$ cat src/rtl/fetch_pkg.sv
// Shared types for the instruction fetch unit:
// FSM states, queue entry layout and the default halt opcode.
package fetch_pkg;

    typedef enum logic [1:0] {
        IDLE,
        RUN,
        HALT
    } state_e;

    typedef struct packed {
        logic [31:0] data;
        logic [31:0] pc;
    } fetch_entry_t;

    localparam logic [31:0] HALT_INSTR_DEF = 32'h0010_0073;

endpackage

$ cat src/rtl/fetch_queue.sv
// Small synchronous FIFO holding fetched {data, pc} entries.
// Flush wins over push and pop; storage itself is never reset.
module fetch_queue
    import fetch_pkg::*;
#(
    parameter int QDEPTH = 4
) (
    input  logic         clk,
    input  logic         reset,
    input  logic         push,
    input  logic         pop,
    input  logic         flush,
    input  fetch_entry_t wdata,
    output logic         full,
    output logic         empty,
    output fetch_entry_t head
);

    localparam int PW = $clog2(QDEPTH);
    localparam logic [PW-1:0] PTR_ONE = 1;
    localparam logic [PW:0] CNT_ONE = 1;
    localparam logic [PW:0] CNT_FULL = (PW+1)'(QDEPTH);

    fetch_entry_t mem [QDEPTH];

    logic [PW-1:0] head_q, head_d;
    logic [PW-1:0] tail_q, tail_d;
    logic [PW:0] count_q, count_d;

    always_comb begin
        head_d  = head_q;
        tail_d  = tail_q;
        count_d = count_q;
        if (flush) begin
            head_d  = '0;
            tail_d  = '0;
            count_d = '0;
        end else begin
            if (push) tail_d = tail_q + PTR_ONE;
            if (pop) head_d = head_q + PTR_ONE;
            unique case ({push, pop})
                2'b10:   count_d = count_q + CNT_ONE;
                2'b01:   count_d = count_q - CNT_ONE;
                default: count_d = count_q;
            endcase
        end
    end

    always_ff @(posedge clk or posedge reset) begin
        if (reset) begin
            head_q  <= '0;
            tail_q  <= '0;
            count_q <= '0;
        end else begin
            head_q  <= head_d;
            tail_q  <= tail_d;
            count_q <= count_d;
        end
    end

    always_ff @(posedge clk) begin
        if (push && !flush) mem[tail_q] <= wdata;
    end

    assign full  = (count_q == CNT_FULL);
    assign empty = (count_q == '0);
    assign head  = mem[head_q];

endmodule

$ cat src/rtl/fetch_ctrl.sv
// Fetch controller: PC register, IDLE/RUN/HALT FSM, sticky
// fault detection and redirect handling in front of fetch_queue.
module fetch_ctrl
    import fetch_pkg::*;
#(
    parameter logic [31:0] RESET_PC   = 32'h0000_0000,
    parameter int          QDEPTH     = 4,
    parameter int unsigned IMEM_BYTES = 262144,
    parameter logic [31:0] HALT_INSTR = HALT_INSTR_DEF
) (
    input  logic        clk,
    input  logic        reset,
    input  logic        fetch_en,
    output logic [31:0] imem_addr,
    input  logic [31:0] imem_data,
    output logic        inst_valid,
    input  logic        inst_ready,
    output logic [31:0] inst_data,
    output logic [31:0] inst_pc,
    input  logic        redirect_valid,
    input  logic [31:0] redirect_pc,
    output logic        halted,
    output logic        fault
);

    localparam logic [31:0] IMEM_LIMIT = 32'(IMEM_BYTES);

    state_e      state_q, state_d;
    logic [31:0] pc_q, pc_d;
    logic        fault_q, fault_d;

    logic         push;
    logic         pop;
    logic         q_full;
    logic         q_empty;
    logic         pc_bad;
    logic         is_halt;
    fetch_entry_t q_head;

    assign pc_bad  = (pc_q[1:0] != 2'b00) || (pc_q >= IMEM_LIMIT);
    assign is_halt = (imem_data == HALT_INSTR);
    assign pop     = !q_empty && inst_ready;

    always_comb begin
        state_d = state_q;
        pc_d    = pc_q;
        fault_d = fault_q;
        push    = 1'b0;
        if (redirect_valid) begin
            pc_d    = redirect_pc;
            fault_d = 1'b0;
            unique case (state_q)
                IDLE:    state_d = fetch_en ? RUN : IDLE;
                RUN:     state_d = fetch_en ? RUN : IDLE;
                HALT:    state_d = RUN;
                default: state_d = IDLE;
            endcase
        end else begin
            unique case (state_q)
                IDLE: begin
                    if (fetch_en) state_d = RUN;
                end
                RUN: begin
                    push = !fault_q && !pc_bad && (!q_full || pop);
                    if (!fault_q && pc_bad) begin
                        fault_d = 1'b1;
                        state_d = HALT;
                    end else if (push && is_halt) begin
                        state_d = HALT;
                    end else if (!fetch_en) begin
                        state_d = IDLE;
                    end
                    // The halt word keeps the PC parked on its own address.
                    if (push && !is_halt) pc_d = pc_q + 32'd4;
                end
                HALT:    state_d = HALT;
                default: state_d = IDLE;
            endcase
        end
    end

    always_ff @(posedge clk or posedge reset) begin
        if (reset) begin
            state_q <= IDLE;
            pc_q    <= RESET_PC;
            fault_q <= 1'b0;
        end else begin
            state_q <= state_d;
            pc_q    <= pc_d;
            fault_q <= fault_d;
        end
    end

    fetch_queue #(
        .QDEPTH(QDEPTH)
    ) u_queue (
        .clk  (clk),
        .reset(reset),
        .push (push),
        .pop  (pop),
        .flush(redirect_valid),
        .wdata('{data: imem_data, pc: pc_q}),
        .full (q_full),
        .empty(q_empty),
        .head (q_head)
    );

    assign imem_addr  = pc_q;
    assign inst_valid = !q_empty;
    assign inst_data  = q_head.data;
    assign inst_pc    = q_head.pc;
    assign halted     = (state_q == HALT);
    assign fault      = fault_q;

endmodule

$ cat config.mk
export PLATFORM = asap7
export DESIGN_NAME = fetch_ctrl
export DESIGN_NICKNAME = d
export VERILOG_FILES = /design/src/rtl/fetch_pkg.sv /design/src/rtl/fetch_queue.sv /design/src/rtl/fetch_ctrl.sv
export SDC_FILE = /design/constraint.sdc
export NUM_CORES = 1
export LEC_CHECK = 0
export BUFFER_PORTS_ARGS = -buffer_cell BUFx2_ASAP7_75t_R
export CAP_MARGIN = 20
export CORE_ASPECT_RATIO = 0.6
export CORE_MARGIN = 1.2
export CORE_UTILIZATION = 30
export CORNER = TC
export CTS_BUF_LIST = BUFx2_ASAP7_75t_R
export DETAILED_ROUTE_END_ITERATION = 8
export PLACE_DENSITY_LB_ADDON = 0.1
export SKIP_LAST_GASP = 1
export SYNTH_ARGS = -nofsm -noshare
export SYNTH_HDL_FRONTEND = slang
export SYNTH_SLANG_ARGS = --single-unit
$ cat constraint.sdc
# times in ps, capacitances in fF
create_clock -name clk -period 320 [get_ports clk]
set_input_delay 48 -clock clk [delete_from_list [all_inputs] [get_ports clk]]
set_output_delay 48 -clock clk [all_outputs]
set_load 10 [all_outputs]
==> results of run 1 <==
[repair_timing]
action | CTS | global route
cloned | 19 | 16
pin swaps | 7 | 15
hold buffers | 211 | 27
resized for setup | 165 | 294
endpoints found under the hold margin | 193 | 64
setup buffers | 16 | 18
endpoints found under the setup margin | 313 | 341
[sequential cells by signal, summed over array words and instances (netlist names)]
signal / cells
fault: 1
u_queue.mem: 256
u_queue.head_q: 2
state_q: 2
u_queue.count_q: 3
imem_addr: 32
u_queue.tail_q: 2
[cell usage after synthesis (2+ instances only)]
library cell / number / area, sq um
INVx1: 126 / 5.51
DFFHQNx1: 256 / 74.6
AND5x1: 2 / 0.233
OA211x2: 67 / 7.81
AO21x1: 141 / 12.3
AO31x2: 2 / 0.467
AND3x1: 5 / 0.437
AND4x1: 15 / 1.53
OR4x1: 22 / 2.25
OR5x1: 2 / 0.233
NOR2x1: 96 / 8.40
BUFx6f: 2 / 0.292
BUFx3: 17 / 1.49
NAND2x1: 236 / 20.6
DFFASRHQNx1: 42 / 15.9
BUFx12f: 2 / 0.525
BUFx2: 80 / 5.83
OR3x1: 11 / 0.962
OR2x2: 53 / 4.64
AND2x2: 59 / 5.16
BUFx4f: 4 / 0.467
OAI21x1: 56 / 6.53
OA21x2: 164 / 16.7
AO22x1: 2 / 0.262
XNOR2x2: 14 / 2.25
[layout make-up]
class	instances	area (sq um)	area share, %
inverter	126	6.05	2.25
tie	42	1.84	0.682
multi-input combinational	951	100	37.3
timing repair buffer	588	59.5	22.1
clock inverter	8	0.423	0.157
clock buffer	73	5.32	1.98
sequential	298	90.6	33.6
tap	181	5.28	1.96
[power by group]
part	leakage [nW]	internal, mW	switching, mW	total [mW]
logic	257	0.354	0.495	0.849
clock network	5.31	0.229	0.400	0.630
registers	61.5	1.08	0.0141	1.09
[kinds of logic (layout without fill, tap and decap cells)]
group	after synthesis	in the layout
and+or+nand+nor	502	502
AOI/OAI and AO/OA	434	434
other	1	42
buffers and inverters	231	795
DFF	298	298
xor gates and xnor gates	15	15
[worst paths after layout]
check,start,to,slack (ps),cells after the start
setup / recovery,u_queue.head_q[0]$_DFFE_PP0P_,inst_data[28],-84,7
hold / removal,imem_data[23],u_queue.mem[1][55]$_DFFE_PP_,20,5
setup reg to reg,imem_addr[18]$_DFFE_PP0P_,u_queue.mem[0][43]$_DFFE_PP_,-39,8
hold reg to reg,u_queue.mem[1][20]$_DFFE_PP_,u_queue.mem[1][20]$_DFFE_PP_,54,1
max in group asynchronous,reset,u_queue.head_q[1]$_DFFE_PP0P_,227,7
min in group asynchronous,reset,imem_addr[12]$_DFFE_PP0P_,34,7
[layer usage]
layer  share of wire (%)  global-route usage [%]  vias up
M7                     0                       0        -
M6                     0                       0        0
M5                   3.7                    2.02        0
M4                   6.3                    2.17      228
M3                    42                    13.9      667
M2                    48                    20.3     8579
M1                     -                       -     5956
[critical path, cell delays in order (launching register included)]
cell,delay [ps]
DFFASRHQNx1,66
BUFx3,28
BUFx12f,24
BUFx12f,21
NAND2x2,10
OA211x2,36
AO21x1,28
BUFx6f,26
[metrics by stage]
stage | cell area, sq um | worst slack, ps
2_1_floorplan | 199 | -6.20
3_3_place_gp | 220 | -16.7
3_5_place_dp | 220 | -17.8
4_1_cts | 252 | -102
5_1_grt | 269 | -113
6_report | 269 | -84.5
==> results_dict.tcl, run 1 <==
set metrics [dict create \
    place_inst 1883 \
    status "finished with violations" \
    post_drt_wl_per_cell_um 2.41 \
    n_antenna_cell 0 \
    finalHoldViolCount 0 \
    avgSynthCellArea_sq_um 0.132 \
    fmax_mhz 2470 \
    cts_buffers 51 \
    p_leak_nw 324 \
    initial_core_util_pct 30.6 \
    die_w_um 35.4 \
    synth_cell_types 30 \
    ys.flop_type "DFFHQNx1" \
    antenna_left 0 \
    syn_to_final_growth_pct 37.3 \
    worstPathMaxFanout 9 \
    rsz0062_at_grt "yes" \
    power.total_mw 2.57 \
    synthSimpleGateAreaFrac_pct 22.8 \
    drv_slew 0 \
    grt_pass1_vias 13900 \
    dp_hpwl_um 3240 \
    num-nets-final 2127 \
    port_buffers 167 \
    fin_crit_sh_pct 126 \
    dr.pass1.iters 4 \
    drtIter0Drc 229 \
    synthAdderAreaFrac_pct 0 \
    layout_commonest_cell "BUFx2" \
    viasPerCell 6.81 \
    synthArstFlopShare_pct 14.1 \
    peakVddDrop_uv 2320 \
    synth-compound-area-share_pct 22.6 \
    synth_comb_area_leader "simple AND/OR/NAND/NOR gates" \
    cts_max_path_buffers 3 \
    synth_xor_xnor_area_share_pct 1.23 \
    final_cells 2267 \
    cts_root_buffer "BUFx2" \
    mostFrequentLayoutCells "410 x BUFx2, 256 x DFFHQNx1, 164 x OA21x2" \
    violations "setup timing" \
    ys_seq_area_share_pct 46.2 \
    relSlewSlack_pct 60.6 \
    row_count 72 \
    crit_type "reg2out" \
    setup_slack_ps -84.5 \
    insertion_delay_ps 109 \
    route.m4.wl_um 346 \
    finalSetupTns_ps -10433 \
    h-tree-depth 2 \
    gr-total-overflow 0 \
    skew_ps 12.3 \
    period_minus_slack_ps 404 \
    drv_cap 0 \
    synth_cells 1481 \
    io_pins 168 \
    grt_pass1_wl_um 7710 \
    clk_pin_slew_ps 26 \
    power_per_cell_area_nw_per_um2 9540 \
    worst_slew_pin_slew_ps 126 \
    globalRouteTotalUtil_pct 7.84 \
    grt_max_degree 66 \
    die_y_um 22.2 \
    ys_warn_count 1 \
    crit_path_end_kind "output pin" \
    drc_errors 0 \
    hold_path_class "in2reg" \
    m3_wirelength_um 2280 \
    finalSetupViolCount 297 \
    fillers 3248 \
    holdWs_ps 20.4 \
    layout-drive-gt1-share_pct 55.7 \
    synth_area_sq_um 196 \
    numClockSinks 298 \
    vias 15400 \
    wl_m2_um 2620 \
    finalWirelength_um 5450 \
    arrival_ps 356 \
    final_util_pct 42.1 \
    cts_tree "done" \
    ys_seq_elements 298 \
    gp_congestion 0.542 \
    startpoint_type "flop" \
    dieArea_sq_um 787 \
    critPathRequiredTime_ps 272 \
    coreArea_sq_um 640 \
]
Power figures use the tool's default switching activity.
==> run 2, diff against run 1 <==
--- a/config.mk
+++ b/config.mk
@@ -11,7 +11,7 @@
 export CORE_MARGIN = 1.2
 export CORE_UTILIZATION = 30
 export CORNER = TC
-export CTS_BUF_LIST = BUFx2_ASAP7_75t_R
+export CTS_BUF_LIST = BUFx8_ASAP7_75t_R
 export DETAILED_ROUTE_END_ITERATION = 8
 export PLACE_DENSITY_LB_ADDON = 0.1
 export SKIP_LAST_GASP = 1
==> constraint.sdc (replaced) <==
# times in ps, capacitances in fF
create_clock -name clk -period 350 [get_ports clk]
set_input_delay 52.5 -clock clk [delete_from_list [all_inputs] [get_ports clk]]
set_output_delay 52.5 -clock clk [all_outputs]
set_load 10 [all_outputs]
==> run 2 against run 1 <==
Flip-flop and latch count unchanged. Clock power increased by 27%. Sequential power decreased by 7%. Register-to-register slack improved by 50 ps. Global-route usage decreased by 0.58 points. Design area decreased by 10%. Largest power group unchanged. The flow still finishes with violations (setup timing). Highest routed layer unchanged. Die area unchanged.
==> results_dict.tcl, run 2 (synthesized netlist as in run 1, its figures left out) <==
set metrics [dict create \
    port_buffers 167 \
    syn_to_final_growth_pct 23.5 \
    worstPathMaxFanout 17 \
    place_inst 1850 \
    largest_reg_flops 256 \
    cpPeakStageDelay_ps 60 \
    hold_depth 3 \
    path_depth 6 \
    stdcell_area_sq_um 242 \
    antenna_left 0 \
    cp_top_family "buffers and inverters" \
    violations "setup timing" \
    die_w_um 35.4 \
    mostFrequentLayoutCells "256 x DFFHQNx1, 224 x NAND2x1, 184 x BUFx2" \
    drv_cap 0 \
    rsz0062_at_grt "yes" \
    startpoint_type "flop" \
    worstPathCellList "BUFx6f > BUFx3 > BUFx8 > OA211x2 > AO21x1 > BUFx6f" \
    coreArea_sq_um 640 \
    post_drt_wl_per_cell_um 2.46 \
    relSlewSlack_pct 59.5 \
    m4_usage_pct 1.93 \
    dpl_worst_slack_ps 14.3 \
    final_cells 2021 \
    hold_end "imem_addr[21]$_DFFE_PP0P_" \
    layout-drive-gt1-share_pct 42.2 \
    grt_pass1_wl_um 7170 \
    io_pins 168 \
    crit_type "reg2out" \
    regArea_sq_um 90.6 \
    clockPowerShare_pct 30.8 \
    drc_errors 0 \
    grt_pass1_vias 12700 \
    p_switching_mw 0.837 \
    numClockSinks 298 \
    drv_slew 0 \
    dr.pass1.iters 4 \
    skew_ps 5.65 \
    cts_tree "done" \
    fillers 3183 \
    fin_crit_sh_pct 109 \
    gr-usage-m2_pct 18.9 \
    globalRouteTotalUtil_pct 7.26 \
    initial_core_util_pct 30.6 \
    placed_area_sq_um 217 \
    insertion_delay_ps 84 \
    p_int_mw 1.75 \
    period_minus_slack_ps 381 \
    ff2ff_path_depth 8 \
    gp_congestion 0.534 \
    cts_buffers 37 \
    sw_frac_of_total_pct 32.3 \
    n_antenna_cell 0 \
    dieArea_sq_um 787 \
    p_leak_nw 278 \
    worst_slew_pin_slew_ps 130 \
    vias 14000 \
    power_frac_seq_pct 39.0 \
    critPathRequiredTime_ps 298 \
    crit_path_end_kind "output pin" \
    grtUsagem3_pct 12.9 \
    peakVddDrop_uv 2560 \
    num-nets-final 1882 \
    gr-total-overflow 0 \
    finalWirelength_um 4970 \
    finalSetupViolCount 64 \
    multiInputGateArea_sq_um 92.2 \
    worstHoldStart "redirect_pc[21]" \
    r2r_end "u_queue.mem[1][11]$_DFFE_PP_" \
    viasPerCell 6.95 \
    cts_max_path_buffers 3 \
    r2r_slack_ps 11 \
    layout_commonest_cell "DFFHQNx1" \
    status "finished with violations" \
    holdWs_ps 9.07 \
    crit_buf_inv 4 \
    setup_slack_ps -30.9 \
    cp_slowest_cell "DFFASRHQNx1" \
    finalHoldViolCount 0 \
    cpMostUsedCell "BUFx6f" \
    power_per_cell_area_nw_per_um2 10700 \
    grt_busiest_layer "M2" \
    cts_root_buffer "BUFx8" \
    drtIter0Drc 206 \
    die_y_um 22.2 \
    regMostFlops "u_queue.mem" \
    timing.rr.start "imem_addr[18]$_DFFE_PP0P_" \
    h-tree-depth 2 \
    arrival_ps 328 \
    row_count 72 \
    hold_path_class "in2reg" \
    grt_max_degree 66 \
    fmax_mhz 2630 \
    comb_power_share_pct 30.2 \
    dp_hpwl_um 3130 \
    clk_pin_slew_ps 16 \
]
## run 2: how the worst max path moves through the flow
stage	slack (ps)	startpoint	to
final	-31	u_queue.head_q[0]$_DFFE_PP0P_	inst_pc[12]
after global routing	-48	u_queue.head_q[0]$_DFFE_PP0P_	inst_data[9]
after CTS	-42	u_queue.head_q[0]$_DFFE_PP0P_	inst_pc[28]
after detailed placement	14	imem_addr[18]$_DFFE_PP0P_	u_queue.mem[2][16]$_DFFE_PP_
after global placement	13	imem_addr[18]$_DFFE_PP0P_	u_queue.mem[2][42]$_DFFE_PP_
after floorplan	17	imem_addr[27]$_DFFE_PP0P_	u_queue.mem[0][44]$_DFFE_PP_
## run 2: worst reg2reg max path: cells and delay by family (launching register included)
family          cells  stage delay (ps)
compound gates      1               25
flops               1               70
simple gates        5              175
buf+inv             2               58
## run 2: timing repair
item                                   4_1_cts  5_1_grt
setup endpoints to repair                   64       65
gates cloned                                 6       10
pin swaps                                    3        6
setup buffers                                4        5
hold buffers                                81        0
resized for setup                          171       87
endpoints found under the hold margin      180        0
## run 2: cell type report
| class | count | area share [%] |
|---|---|---|
| clock buffers | 43 | 3.11 |
| multi-input cells | 951 | 38.1 |
| flip-flops and latches | 298 | 37.4 |
| clock inverters | 23 | 0.433 |
| inverters | 126 | 2.33 |
| repair buffers | 357 | 15.7 |
| well taps | 181 | 2.18 |
| tie cells | 42 | 0.758 |
## run 2: through the flow
stage / util [%] / total power, mW / TNS, ps
3_3_place_gp: 33.9 / 1.67 / 0
5_1_grt: 37.8 / 2.67 / -2680
4_1_cts: 37.1 / 2.55 / -2155
6_report: 37.8 / 2.59 / -1545
2_1_floorplan: - / 1.52 / 0
3_5_place_dp: 33.9 / 1.67 / 0
## run 2: routing by layer
metal / vias to the layer above / routed length [um]
M1: 5465 / -
M6: 0 / 0
M3: 538 / 2080
M2: 7848 / 2430
M5: 0 / 180
M4: 193 / 281
M7: - / 0
## run 2: power by group through the flow
stage	clock (mW)	sequential, mW	combinational, mW
after floorplan	0	1.04	0.483
after global placement	0	1.04	0.626
after detailed placement	0	1.04	0.627
after CTS	0.814	1.01	0.726
after global routing	0.852	1.01	0.811
final	0.798	1.01	0.781
==> run 3, diff against run 2 <==
--- a/config.mk
+++ b/config.mk
@@ -13,6 +13,7 @@
 export CORNER = TC
 export CTS_BUF_LIST = BUFx8_ASAP7_75t_R
 export DETAILED_ROUTE_END_ITERATION = 8
+export MAX_ROUTING_LAYER = M5
 export PLACE_DENSITY_LB_ADDON = 0.1
 export SKIP_LAST_GASP = 1
 export SYNTH_ARGS = -nofsm -noshare
==> run 3 against run 2 <==
The run still ends with setup timing unresolved. Sequential share of layout area decreased by 0.090 points. First-iteration DRC count rose by 4.4%. Combinational power barely moved. Die area is the same. Cell count is 0.30% lower. Critical path depth is 1 higher. Register-to-register slack hardly changed. Clock skew shrank 0.43 ps. Worst hold slack worse by 2.4 ps. Design area rose by 0.24%. Sequential power about the same. Non-clock buffer count decreased by 1. Critical path type unchanged.
==> results_dict.tcl, run 3 (synthesized netlist as in run 1, its figures left out) <==
set metrics [dict create \
    row_count 72 \
    final_util_pct 37.9 \
    cp_top_family "buffers and inverters" \
    crit_buf_inv 4 \
    hold_end "u_queue.tail_q[1]$_DFFE_PP0P_" \
    numClockSinks 298 \
    place_inst 1848 \
    fin_crit_sh_pct 110 \
    dr.pass1.iters 4 \
    ff2ff_path_depth 8 \
    power_per_cell_area_nw_per_um2 10600 \
    finalHoldViolCount 0 \
    initial_core_util_pct 30.6 \
    gp_congestion 0.572 \
    startpoint_type "flop" \
    power.total_mw 2.58 \
    finalSetupViolCount 64 \
    p_leak_nw 280 \
    skew_ps 5.21 \
    finalWirelength_um 4990 \
    timing.rr.start "imem_addr[18]$_DFFE_PP0P_" \
    cp_slowest_cell "DFFASRHQNx1" \
    rsz0062_at_grt "yes" \
    worst_slew_pin_slew_ps 130 \
    clk_pin_slew_ps 16 \
    cts_max_path_buffers 3 \
    io_pins 168 \
    gr-total-overflow 0 \
    cts_tree "done" \
    cpMostUsedCell "BUFx6f" \
    relSlewSlack_pct 59.5 \
    viasPerCell 6.91 \
    layout-drive-gt1-share_pct 43.1 \
    layout_commonest_cell "DFFHQNx1" \
    largest_reg_flops 256 \
    drv_cap 0 \
    dpl_worst_slack_ps 13.6 \
    drv_slew 0 \
    cts_buffers 37 \
    die_w_um 35.4 \
    drc_errors 0 \
    cpPeakStageDelay_ps 59 \
    fmax_mhz 2610 \
    regMostFlops "u_queue.mem" \
    final_cells 2015 \
    worstPathMaxFanout 5 \
    num-nets-final 1881 \
    crit_path_end_kind "output pin" \
    port_buffers 167 \
    critPathRequiredTime_ps 298 \
    antenna_left 0 \
    dieArea_sq_um 787 \
    vias 13900 \
    globalRouteTotalUtil_pct 9.79 \
    worstPathCellList "BUFx6f > BUFx12f > BUFx24 > NAND2x1 > OA211x2 > AO21x1 > BUFx6f" \
    crit_type "reg2out" \
    syn_to_final_growth_pct 23.7 \
    dp_hpwl_um 3110 \
    arrival_ps 331 \
    hold_depth 3 \
    peakVddDrop_uv 2890 \
    insertion_delay_ps 84 \
    mostFrequentLayoutCells "256 x DFFHQNx1, 215 x NAND2x1, 183 x BUFx2" \
    holdWs_ps 6.69 \
    grt_pass1_wl_um 7420 \
    cts_root_buffer "BUFx8" \
    status "finished with violations" \
    h-tree-depth 2 \
    worstHoldStart "redirect_valid" \
    post_drt_wl_per_cell_um 2.48 \
    r2r_slack_ps 10 \
    coreArea_sq_um 640 \
    drtIter0Drc 215 \
    n_antenna_cell 0 \
    die_y_um 22.2 \
    grt_max_degree 66 \
    period_minus_slack_ps 384 \
    violations "setup timing" \
    hold_path_class "in2reg" \
    grt_pass1_vias 13100 \
    setup_slack_ps -33.6 \
    r2r_end "u_queue.mem[2][41]$_DFFE_PP_" \
]
==> run 3: cell types whose count changed in the layout (fill, tap and decap cells not counted), sizes merged <==
cell  delta
INV      -5
BUF      -1
==> run 3: area by class of cell <==
| class | instances | area [sq um] |
|---|---|---|
| Tie cell | 42 | 1.84 |
| Multi-Input combinational cell | 951 | 92.7 |
| Clock buffer | 43 | 7.52 |
| Tap cell | 181 | 5.28 |
| Inverter | 126 | 5.60 |
| Timing Repair Buffer | 356 | 38.4 |
| Sequential cell | 298 | 90.6 |
| Clock inverter | 18 | 0.889 |
| Fill cell | 3145 | 398 |
==> run 3: power by group <==
group / switching [mW] / leakage (nW) / internal [mW] / total, mW
registers: 0.0144 / 61.5 / 0.995 / 1.01
clock network: 0.370 / 10.9 / 0.425 / 0.795
logic: 0.452 / 207 / 0.327 / 0.779
total: 0.837 / 280 / 1.75 / 2.58
==> run 3: metal layers <==
layer  global-route usage [%]  up-vias  wire (um)
M2                       19.6     7749       2460
M4                       2.03      200        283
M1                          -     5458          -
M6                          -        0          0
M5                       1.95        0        187
M3                       13.3      522       2060
M7                          -        -          0
==> run 3: worst max-delay path by stage <==
stage                                         to  depth (start not counted)  slack (ps)                     startpoint
floorplan           u_queue.mem[0][44]$_DFFE_PP_                          9          17      imem_addr[27]$_DFFE_PP0P_
global placement    u_queue.mem[2][16]$_DFFE_PP_                          8          11      imem_addr[18]$_DFFE_PP0P_
detailed placement  u_queue.mem[2][14]$_DFFE_PP_                          8          14      imem_addr[18]$_DFFE_PP0P_
CTS                                   inst_pc[9]                          7         -37  u_queue.head_q[0]$_DFFE_PP0P_
global route                       inst_data[13]                          7         -49  u_queue.head_q[0]$_DFFE_PP0P_
finish                               inst_pc[12]                          7         -34  u_queue.head_q[0]$_DFFE_PP0P_
==> run 3: worst register-to-register path, delay by kind of cell, from the launching register on <==
kind | cells | stage delay (ps)
compound gates | 1 | 23
flops | 1 | 69
buf+inv | 2 | 66
simple gates | 5 | 169
==> run 3: what timing repair did <==
item / in CTS / in global routing
cloned: 17 / 2
endpoints found under the setup margin: 64 / 65
gates resized for setup: 244 / 16
setup buffers: 5 / 2
pin swaps: 20 / 30
endpoints found under the hold margin: 179 / 0
hold buffers: 80 / 0
==> run 3: through the flow <==
| stage | instance area, sq um | setup TNS, ps |
|---|---|---|
| 6_report | 243 | -1768 |
| 5_1_grt | 243 | -2732 |
| 4_1_cts | 242 | -2091 |
| 3_5_place_dp | 217 | 0 |
| 3_3_place_gp | 217 | 0 |
| 2_1_floorplan | 198 | 0 |
